===== config.mk =====
export PLATFORM = ihp-sg13g2
export DESIGN_NAME = alu_seq
export DESIGN_NICKNAME = d
export VERILOG_FILES = /design/src/rtl/alu_pkg.sv /design/src/rtl/alu_divider.sv /design/src/rtl/alu_seq.sv
export SDC_FILE = /design/constraint.sdc
export NUM_CORES = 2
export LEC_CHECK = 0
export BUFFER_PORTS_ARGS = -buffer_cell sg13g2_buf_2
export CAP_MARGIN = 20
export CORE_UTILIZATION = 55
export DETAILED_ROUTE_END_ITERATION = 8
export PLACE_DENSITY = 0.7
export REMOVE_ABC_BUFFERS = 1
export SLEW_MARGIN = 30
export SYNTH_ARGS = -nofsm -noshare
export SYNTH_HDL_FRONTEND = slang
export SYNTH_SLANG_ARGS = --single-unit

===== constraint.sdc =====
create_clock -name clk -period 8.4 [get_ports clk]
set_input_delay 0.84 -clock clk [delete_from_list [all_inputs] [get_ports clk]]
set_output_delay 0.84 -clock clk [all_outputs]
set_load 0.01 [all_outputs]

===== src/rtl/alu_pkg.sv =====
// Shared types for the sequential ALU: operation encoding, FSM states and
// small decode helpers used by both the top level and the divider.
package alu_pkg;

    typedef enum logic [3:0] {
        ALU_ADD  = 4'd0,
        ALU_SUB  = 4'd1,
        ALU_AND  = 4'd2,
        ALU_OR   = 4'd3,
        ALU_XOR  = 4'd4,
        ALU_SLL  = 4'd5,
        ALU_SRL  = 4'd6,
        ALU_SRA  = 4'd7,
        ALU_SLT  = 4'd8,
        ALU_SLTU = 4'd9,
        ALU_MUL  = 4'd10,
        ALU_DIV  = 4'd11,
        ALU_DIVU = 4'd12,
        ALU_REM  = 4'd13,
        ALU_REMU = 4'd14
    } alu_op_e;

    typedef enum logic [1:0] {
        IDLE = 2'd0,
        DIV  = 2'd1,
        HOLD = 2'd2
    } alu_seq_state_e;

    function automatic logic is_div_op(input alu_op_e op);
        return (op == ALU_DIV) || (op == ALU_DIVU) || (op == ALU_REM) || (op == ALU_REMU);
    endfunction

    function automatic logic is_signed_div(input alu_op_e op);
        return (op == ALU_DIV) || (op == ALU_REM);
    endfunction

    function automatic logic is_rem_op(input alu_op_e op);
        return (op == ALU_REM) || (op == ALU_REMU);
    endfunction

endpackage


===== src/rtl/alu_divider.sv =====
// Iterative radix-2 restoring divider: one quotient bit per cycle on magnitudes,
// sign correction applied to the value presented on the final iteration.
module alu_divider
    import alu_pkg::*;
#(
    parameter int WIDTH = 32
) (
    input  logic             clk,
    input  logic             rst_n,
    input  logic             abort,
    input  logic             start,
    input  alu_op_e          op,
    input  logic [WIDTH-1:0] a,
    input  logic [WIDTH-1:0] b,
    output logic             busy,
    output logic             done,
    output logic [WIDTH-1:0] result
);

    localparam int SHW = $clog2(WIDTH);

    logic             busy_r;
    logic [SHW-1:0]   cnt_r;
    logic [WIDTH-1:0] rem_r;
    logic [WIDTH-1:0] quo_r;
    logic [WIDTH-1:0] dvs_r;
    logic             neg_q_r;
    logic             neg_r_r;
    logic             is_rem_r;

    logic             a_neg_s;
    logic             b_neg_s;
    logic [WIDTH-1:0] abs_a_s;
    logic [WIDTH-1:0] abs_b_s;
    logic [WIDTH:0]   shifted_s;
    logic [WIDTH:0]   trial_s;
    logic [WIDTH-1:0] rem_nxt_s;
    logic [WIDTH-1:0] quo_nxt_s;
    logic             done_s;

    // Operand magnitudes and signs captured at start
    always_comb begin
        a_neg_s = is_signed_div(op) && a[WIDTH-1];
        b_neg_s = is_signed_div(op) && b[WIDTH-1];
        abs_a_s = a_neg_s ? ({WIDTH{1'b0}} - a) : a;
        abs_b_s = b_neg_s ? ({WIDTH{1'b0}} - b) : b;
    end

    // One restoring step; the partial remainder always stays below the divisor,
    // so bit WIDTH of the trial difference is a clean borrow flag
    always_comb begin
        shifted_s = {rem_r, quo_r[WIDTH-1]};
        trial_s   = shifted_s - {1'b0, dvs_r};
        if (!trial_s[WIDTH]) begin
            rem_nxt_s = trial_s[WIDTH-1:0];
            quo_nxt_s = {quo_r[WIDTH-2:0], 1'b1};
        end else begin
            rem_nxt_s = shifted_s[WIDTH-1:0];
            quo_nxt_s = {quo_r[WIDTH-2:0], 1'b0};
        end
    end

    // Final value with sign correction: quotient by sign mismatch, remainder by dividend
    always_comb begin
        done_s = busy_r && !abort && (cnt_r == SHW'(WIDTH - 1));
        if (is_rem_r) begin
            result = neg_r_r ? ({WIDTH{1'b0}} - rem_nxt_s) : rem_nxt_s;
        end else begin
            result = neg_q_r ? ({WIDTH{1'b0}} - quo_nxt_s) : quo_nxt_s;
        end
    end

    // Iteration state: counter, partial remainder, quotient shift register
    always_ff @(posedge clk or negedge rst_n) begin
        if (!rst_n) begin
            busy_r   <= 1'b0;
            cnt_r    <= {SHW{1'b0}};
            rem_r    <= {WIDTH{1'b0}};
            quo_r    <= {WIDTH{1'b0}};
            dvs_r    <= {WIDTH{1'b0}};
            neg_q_r  <= 1'b0;
            neg_r_r  <= 1'b0;
            is_rem_r <= 1'b0;
        end else if (abort) begin
            busy_r <= 1'b0;
        end else if (start) begin
            busy_r   <= 1'b1;
            cnt_r    <= {SHW{1'b0}};
            rem_r    <= {WIDTH{1'b0}};
            quo_r    <= abs_a_s;
            dvs_r    <= abs_b_s;
            neg_q_r  <= a_neg_s ^ b_neg_s;
            neg_r_r  <= a_neg_s;
            is_rem_r <= is_rem_op(op);
        end else if (busy_r) begin
            rem_r  <= rem_nxt_s;
            quo_r  <= quo_nxt_s;
            cnt_r  <= cnt_r + SHW'(1);
            busy_r <= !done_s;
        end
    end

    assign busy = busy_r;
    assign done = done_s;

endmodule


===== src/rtl/alu_seq.sv =====
// Handshaked EX-stage ALU: single-cycle datapath, division fast paths, an
// IDLE/DIV/HOLD control FSM and the registered result stage.
module alu_seq
    import alu_pkg::*;
#(
    parameter int WIDTH = 32
) (
    input  logic             clk,
    input  logic             rst_n,
    input  logic             flush,
    input  logic             in_valid,
    output logic             in_ready,
    input  logic [WIDTH-1:0] a,
    input  logic [WIDTH-1:0] b,
    input  alu_op_e          op,
    output logic             out_valid,
    input  logic             out_ready,
    output logic [WIDTH-1:0] q,
    output logic             zero,
    output logic             neg,
    output logic             overflow,
    output logic             busy
);

    localparam int SHW = $clog2(WIDTH);
    localparam logic [WIDTH-1:0] MIN_VAL  = {1'b1, {(WIDTH-1){1'b0}}};
    localparam logic [WIDTH-1:0] ONES_VAL = {WIDTH{1'b1}};

    alu_seq_state_e state_r, state_nxt_s;

    logic [WIDTH-1:0]   q_r;
    logic               zero_r, neg_r, ovf_r, out_valid_r;

    logic [SHW-1:0]     shamt_s;
    logic [WIDTH-1:0]   sum_s, diff_s;
    logic [2*WIDTH-1:0] a_ext_s, b_ext_s, prod_s;
    logic               b_zero_s, div_ovf_s, fast_s;
    logic [WIDTH-1:0]   res_s;
    logic               res_ovf_s;
    logic               accept_s, div_start_s;
    logic               div_busy_s, div_done_s;
    logic [WIDTH-1:0]   div_result_s;
    logic               ld_en_s;
    logic [WIDTH-1:0]   ld_val_s;
    logic               ld_ovf_s;

    assign shamt_s  = b[SHW-1:0];
    assign sum_s    = a + b;
    assign diff_s   = a - b;
    assign a_ext_s  = {{WIDTH{a[WIDTH-1]}}, a};
    assign b_ext_s  = {{WIDTH{b[WIDTH-1]}}, b};
    assign prod_s   = a_ext_s * b_ext_s;
    assign b_zero_s = (b == {WIDTH{1'b0}});
    assign div_ovf_s = is_signed_div(op) && (a == MIN_VAL) && (b == ONES_VAL);
    assign fast_s   = b_zero_s || div_ovf_s;

    assign in_ready    = !flush && ((state_r == IDLE) || ((state_r == HOLD) && out_ready));
    assign accept_s    = in_valid && in_ready;
    assign div_start_s = accept_s && is_div_op(op) && !fast_s;

    // Single-cycle results, including the division fast paths
    always_comb begin
        res_s     = {WIDTH{1'b0}};
        res_ovf_s = 1'b0;
        case (op)
            ALU_ADD: begin
                res_s     = sum_s;
                res_ovf_s = (a[WIDTH-1] == b[WIDTH-1]) && (sum_s[WIDTH-1] != a[WIDTH-1]);
            end
            ALU_SUB: begin
                res_s     = diff_s;
                res_ovf_s = (a[WIDTH-1] != b[WIDTH-1]) && (diff_s[WIDTH-1] != a[WIDTH-1]);
            end
            ALU_AND:  res_s = a & b;
            ALU_OR:   res_s = a | b;
            ALU_XOR:  res_s = a ^ b;
            ALU_SLL:  res_s = a << shamt_s;
            ALU_SRL:  res_s = a >> shamt_s;
            ALU_SRA:  res_s = $unsigned($signed(a) >>> shamt_s);
            ALU_SLT:  res_s = {{(WIDTH-1){1'b0}}, $signed(a) < $signed(b)};
            ALU_SLTU: res_s = {{(WIDTH-1){1'b0}}, a < b};
            ALU_MUL: begin
                res_s     = prod_s[WIDTH-1:0];
                res_ovf_s = (prod_s[2*WIDTH-1:WIDTH-1] != {(WIDTH+1){prod_s[2*WIDTH-1]}});
            end
            ALU_DIV, ALU_DIVU: begin
                if (b_zero_s) begin
                    res_s = ONES_VAL;
                end else if (div_ovf_s) begin
                    res_s     = MIN_VAL;
                    res_ovf_s = 1'b1;
                end else begin
                    res_s = {WIDTH{1'b0}};
                end
            end
            ALU_REM, ALU_REMU: begin
                if (b_zero_s) begin
                    res_s = a;
                end else if (div_ovf_s) begin
                    res_s     = {WIDTH{1'b0}};
                    res_ovf_s = 1'b1;
                end else begin
                    res_s = {WIDTH{1'b0}};
                end
            end
            default: res_s = {WIDTH{1'b0}};
        endcase
    end

    alu_divider #(.WIDTH(WIDTH)) u_div (
        .clk    (clk),
        .rst_n  (rst_n),
        .abort  (flush),
        .start  (div_start_s),
        .op     (op),
        .a      (a),
        .b      (b),
        .busy   (div_busy_s),
        .done   (div_done_s),
        .result (div_result_s)
    );

    // Next-state logic; flush overrides accept and completion
    always_comb begin
        state_nxt_s = state_r;
        case (state_r)
            IDLE: begin
                if (accept_s) begin
                    state_nxt_s = div_start_s ? DIV : HOLD;
                end else begin
                    state_nxt_s = IDLE;
                end
            end
            DIV: begin
                if (div_done_s) begin
                    state_nxt_s = HOLD;
                end else begin
                    state_nxt_s = DIV;
                end
            end
            HOLD: begin
                if (accept_s) begin
                    state_nxt_s = div_start_s ? DIV : HOLD;
                end else if (out_ready) begin
                    state_nxt_s = IDLE;
                end else begin
                    state_nxt_s = HOLD;
                end
            end
            default: state_nxt_s = IDLE;
        endcase
        if (flush) begin
            state_nxt_s = IDLE;
        end else begin
            state_nxt_s = state_nxt_s;
        end
    end

    // FSM state register
    always_ff @(posedge clk or negedge rst_n) begin
        if (!rst_n) begin
            state_r <= IDLE;
        end else begin
            state_r <= state_nxt_s;
        end
    end

    // Select what, if anything, lands in the result registers this edge
    always_comb begin
        ld_en_s  = 1'b0;
        ld_val_s = res_s;
        ld_ovf_s = res_ovf_s;
        if (accept_s && !div_start_s) begin
            ld_en_s = 1'b1;
        end else if (div_done_s) begin
            ld_en_s  = 1'b1;
            ld_val_s = div_result_s;
            ld_ovf_s = 1'b0;
        end else begin
            ld_en_s = 1'b0;
        end
    end

    // Result registers; zero/neg are captured from the same value as q
    always_ff @(posedge clk or negedge rst_n) begin
        if (!rst_n) begin
            q_r         <= {WIDTH{1'b0}};
            zero_r      <= 1'b0;
            neg_r       <= 1'b0;
            ovf_r       <= 1'b0;
            out_valid_r <= 1'b0;
        end else if (flush) begin
            out_valid_r <= 1'b0;
        end else if (ld_en_s) begin
            q_r         <= ld_val_s;
            zero_r      <= (ld_val_s == {WIDTH{1'b0}});
            neg_r       <= ld_val_s[WIDTH-1];
            ovf_r       <= ld_ovf_s;
            out_valid_r <= 1'b1;
        end else if (accept_s || out_ready) begin
            out_valid_r <= 1'b0;
        end
    end

    assign q         = q_r;
    assign zero      = zero_r;
    assign neg       = neg_r;
    assign overflow  = ovf_r;
    assign out_valid = out_valid_r;
    assign busy      = div_busy_s;

endmodule


# Yosys cells after proc, flatten, opt, wreduce, memory -nomap -nowiden
# Index checks and enable logic that the tools add are counted.
dict set report totals {
  mem_bits_rw 0
  n_memories 0
  latch_bits 0
  regBits 143
  mem_bits_ro 0
  inputBits 73
}
dict set report op_classes {
  n_div 0
  reduce_logical 38
  n_mul 1
  muxes 39
  magnitude_cmp 2
  add_sub_neg 8
  n_eq_ne 24
  n_shift 3
  bitwise 5
}
# cell count
set op_table {}
lappend op_table {{$mux W32} 15}
lappend op_table {{$pmux W32 S13} 1}
lappend op_table {{$sub A1 B32 Y32 const A} 4}
lappend op_table {{$eq A32 B32 Y1 const B} 2}
lappend op_table {{$logic_not A32 Y1} 2}
lappend op_table {{$lt A32 B32 Y1} 2}
lappend op_table {{$mul A32 B32 Y64} 1}
lappend op_table {{$sub A33 B32 Y33} 1}
lappend op_table {{$add A32 B32 Y32} 1}
lappend op_table {{$and A32 B32 Y32} 1}
lappend op_table {{$ne A32 B32 Y1} 1}
lappend op_table {{$or A32 B32 Y32} 1}
lappend op_table {{$shl A32 B5 Y32} 1}
lappend op_table {{$shr A32 B5 Y32} 1}
lappend op_table {{$sshr A32 B5 Y32} 1}
lappend op_table {{$sub A32 B32 Y32} 1}
lappend op_table {{$xor A32 B32 Y32} 1}
lappend op_table {{$eq A4 B4 Y1 const B} 7}
lappend op_table {{$eq A4 B3 Y1 const B} 4}
lappend op_table {{$logic_and A1 B1 Y1} 14}
lappend op_table {{$mux W1} 13}
lappend op_table {{$mux W2} 6}
lappend op_table {{$mux W5} 2}
lappend op_table {{$eq A4 B2 Y1 const B} 2}
lappend op_table {{other kinds (20)} 35}

# Depth between registers and ports, before layout
dict set report logic_depth {
  depth_word 12
  ltp_mapped 56
}

# By module
# From an unflattened synthesis, not the netlist that was laid out.
dict set report unflattened {
  cells_unflattened 13349
  hier_area_um2 146836.3
}
# module area_per_inst_um2 cells_each instances seq_area_each_um2
set by_module_without_submodules {}
lappend by_module_without_submodules {alu_seq 126657.4 11704 1 1812.6}
lappend by_module_without_submodules {alu_divider 20179.0 1645 1 5143.8}

# Worst setup path after synthesis
# Ideal clock, no wire load.
dict set report synth_timing {
  path_type {input-to-reg}
  startpoint {in b[2]}
  endpoint {reg ovf_r, in the netlist overflow}
  setup_time_ns 0.138
  cell_stages 53
  path_buffers 12
  required_time_ns 8.262
  arrival_time_ns 6.605
  slack_ns 1.657
  cell_sequence {buf_8 > buf_16 > buf_16 > buf_8 > buf_8 > nand4_1 > o21ai_1 > buf_2 > and3_2 > o21ai_1 > a221oi_1 > xor2_1 > nand2b_1 > a21oi_1 > xor2_1 > xnor2_1 > a21oi_2 > or2_1 > [17 not listed] > o21ai_1 > a21o_1 > a21o_1 > a221oi_1 > or4_2 > a21oi_2 > o21ai_1 > a22oi_1 > buf_4 > o21ai_1 > a21oi_1 > o21ai_1 > a21o_1 > a21oi_2 > o21ai_1 > a21oi_2 > or2_1 > a221oi_1}
}
dict set report synth_between {
  elab_chain_len 9
}
# item line_no
set synth_rtl {}
lappend synth_rtl {{start, declared} alu_seq.sv:14} ;# input logic [WIDTH-1:0] b,
lappend synth_rtl {{parallel branches: the longest is 9 deep, another holds $mul A32 B32 Y64} -}
lappend synth_rtl {{end signal, assigned} alu_seq.sv:198} ;# ovf_r <= ld_ovf_s;
lappend synth_rtl {{end, declared} alu_seq.sv:32} ;# logic zero_r, neg_r, ovf_r, out_valid_r;
# Parallel ways; which one is timed is not known.
# A chain may end at the register's enable or synchronous reset.

# Worst setup path after layout
dict set report layout_timing {
  startpoint {in a[25]}
  endpoint {reg ovf_r, in the netlist overflow}
}
dict set report layout_between {
  elab_chain_len 10
}
# item line_no
set layout_rtl {}
lappend layout_rtl {{start, declared} alu_seq.sv:13} ;# input logic [WIDTH-1:0] a,
lappend layout_rtl {{parallel branches: the longest is 10 deep, another holds $mul A32 B32 Y64} -}
# Parallel ways; which one is timed is not known.

==> metrics.md <==
| Metric | Value |
|---|---|
| Die ar. | roughly 0.27 sq mm |
| Worst path most repeated cell | o21ai_1 |
| Worst slew pin tran | 0.753 ns |
| CTS Buffer Depth | 3 |
| Routed Antenna Nets | 0 |
| Final Max Slew Viols | 0 |
| Max Fanout on Critical Path | 8 |
| WP data arrival | 8.35 ns |
| Max-fanout violation count | 1 |
| CTS root buffer | buf_16 |
| Post-Syn Area | 0.132 sq mm |
| Clock-pin slew on the worst setup and hold paths | 0.03 ns |
| Yosys cell types | between 40 and 50 |
| H-tree depth | 5 |
| Hold Slack | between 0.2 and 0.3 ns |
| TritonCTS clock tree | built |
| Post-layout util | 53.0% |
| FMAX | 122 MHz |
| Vias per std cell | 6.81 |
| Pre-antenna DRT Iters | 5 |
| Yosys reg bits | ~140 |
| Sink Count | around 140 |
| GP Congestion | between 0.6 and 0.7 |
| Final Hold Viols | 0 |
| Die X-Extent | around 520 um |
| Synth area leaders | xnor2_1 (19%), nand2_1 (11%), o21ai_1 (8.9%), xor2_1 (6.9%), dfrbpq_1 (5.3%) |
| Worst-skew pair later-pin latency | 0.30 ns |
| Final Net Count | 11,967 |
| RSZ-0062 raised after global routing | yes |
| Most frequent cells after synthesis | nand2_1 (2,030), xnor2_1 (1,769), o21ai_1 (1,295), nor2_1 (947), buf_1 (910) |
| Via count | roughly 81,000 |
| Top cell type's share of synthesized area | 19.5% |
| Worst EP required | about 8.6 ns |
| Sequential fraction of the synthesis area | 5.28% |
| Hold buffers post-CTS | 0 |
| Type of origin of the critical path | primary input |
| Initial Util | approximately 55% |
| Final instance area | 0.126 sq mm |
| Total GRT Usage | 15.1% |
| Setup Crit Path Kind | primary input to flop |
| Share of cells above drive strength 1 | 2.54% |
| Syn avg cell area | 10.7 sq um |
| Slew margin rel. | 70.0% |
| Area growth syn-to-layout | -4.17% |
| Dpl hpwl | 290 mm |
| Pin count of the biggest net entering global routing | 17 |
| Total CTS buffers | 49 |
| Residual DRC | 0 |
| Grt total ovfl | 0 |
| Largest area contributor in the netlist | xnor2_1 |
| Routed wire per std cell | 28.3 um |
| Final Skew | 0.0202 ns |
| Core ar. | about 0.24 sq mm |
| Cells after synthesis | 12,257 |
| PortBufs | 110 |
| Worst hold-check path type | flop to flop |
| First-pass GRT wire length | 505 mm |
| Die height | 524 um |
| Vias in the first global route | about 74,000 |
| CP peak stage delay | 0.40 ns |
| Final setup vio count | 0 |
| Max-cap violations | 0 |
| Final Cycle Share | 97.6% |
| Most frequent cell after synthesis | nand2_1 |
| Main flop type after synthesis | dfrbpq_1 |
| Antenna violations before repair | 3 |
| Endpoint class of the critical path | flop |
| Iteration-0 DRC Markers | 6,816 |
| Ports | 111 |
| CP bufs+invs | 9 |
| Yosys warns | 1 |
| Placed cell area | 0.123 sq mm |
| Period minus WS final | 8.20 ns |
| Total Wirelength | between 300 and 400 mm |
| Outcome | complete, but fails checks |
| Crit path max-delay family | compound AO/OA/AOI/OAI gates |
| Num tapcells | 0 |
| Critical-path top delay cell | nand4_1 |
| Core Rows | approximately 130 |
| Failing checks | max-fanout violations |
path summary, 6_finish.rpt:
path / cells after the start / endpoint / slack [ns] / startpoint
min reg2reg: 2 / q[9]$_DFFE_PN0P_ / 0.28 / q[9]$_DFFE_PN0P_
max reg2reg: 42 / zero$_DFFE_PN0P_ / 1.61 / u_div.quo_r[31]$_DFFE_PN0P_
max in group asynchronous: 6 / u_div.dvs_r[25]$_DFFE_PN0P_ / 6.34 / rst_n
max: 49 / overflow$_DFFE_PN0P_ / 0.20 / a[25]
min: 2 / q[9]$_DFFE_PN0P_ / 0.28 / q[9]$_DFFE_PN0P_
min in group asynchronous: 1 / u_div.rem_r[5]$_DFFE_PN0P_ / 0.79 / rst_n
routing by layer:
layer | wire length, um | share of wire, % | vias to the layer above | track usage, %
Metal5 | 2260 | 0.67 | - | 0.222
Metal4 | 36200 | 11 | 159 | 1.78
Metal3 | 148000 | 44 | 4577 | 24.4
Metal2 | 150000 | 45 | 36936 | 35.2
Metal1 | - | - | 39469 | -
final cells by class:
type / instances / area, sq um
fillers: 14677 / 112000
repair buffers: 1099 / 8460
clock buffers: 49 / 2220
clock inverters: 14 / 76.2
flip-flops and latches: 142 / 6960
inverters: 322 / 1760
diodes: 1 / 5.44
multi-input cells: 10280 / 107000
cells by family (layout without fill, tap and decap cells):
family	Yosys count	after routing	synth area share (%)
AO/OA/AOI/OAI	2765	2765	20.8
buffers and inverters	1835	1484	13.7
AND/OR/NAND/NOR	4938	4938	31.1
multiplexers	185	185	2.72
flip-flops	142	142	5.28
other	0	1	0
XOR/XNOR	2392	2392	26.4
timing repair:
| action | 4_1_cts | 5_1_grt |
|---|---|---|
| resized for setup | 0 | 7 |
| setup buffers | 0 | 40 |
| setup endpoints to repair | 0 | 2 |
worst min-delay path: cells and delay by family, from the launching register on:
family,cells,cell delay (ns)
AOI/OAI and AO/OA,1,0.04
and+or+nand+nor,1,0.03
DFF,1,0.17
registers in the layout (all words and copies together) (netlist names), 2 cells and up:
signal,cells
state_r,2
q,32
u_div.cnt_r,5
u_div.quo_r,32
u_div.rem_r,32
u_div.dvs_r,32
through the flow:
stage	TNS (ns)	setup slack [ns]	instances
after global placement	-0.000737	-0.000737	11803
after global routing	-0.162	-0.162	11907
final	0	0.200	11907
after CTS	0	0.104	11866
after floorplan	0	0.306	10744
after detailed placement	-0.194	-0.194	11803
cells in the final DEF, fill, tap and decap left out, drive strengths merged, types with 11 or more instances in the layout:
| cell | count |
|---|---|
| nand2 | 2040 |
| xnor2 | 1769 |
| o21ai | 1295 |
| buf | 1148 |
| nor2 | 953 |
| a21oi | 770 |
| xor2 | 623 |
| inv | 336 |
| and2 | 308 |
| a22oi | 300 |
| or2 | 268 |
| a21o | 259 |
| nand2b | 258 |
| nand4 | 249 |
| nand3 | 222 |
| nor3 | 208 |
| mux2 | 174 |
| nor2b | 160 |
| dfrbpq | 142 |
| a221oi | 141 |
| nor4 | 64 |
| or3 | 62 |
| and3 | 56 |
| nand3b | 35 |
| and4 | 33 |
| or4 | 22 |
| mux4 | 11 |
Power is left out: the tool's default activity adds up to more than one toggle a clock period on the data nets, which glitch-free logic cannot reach.
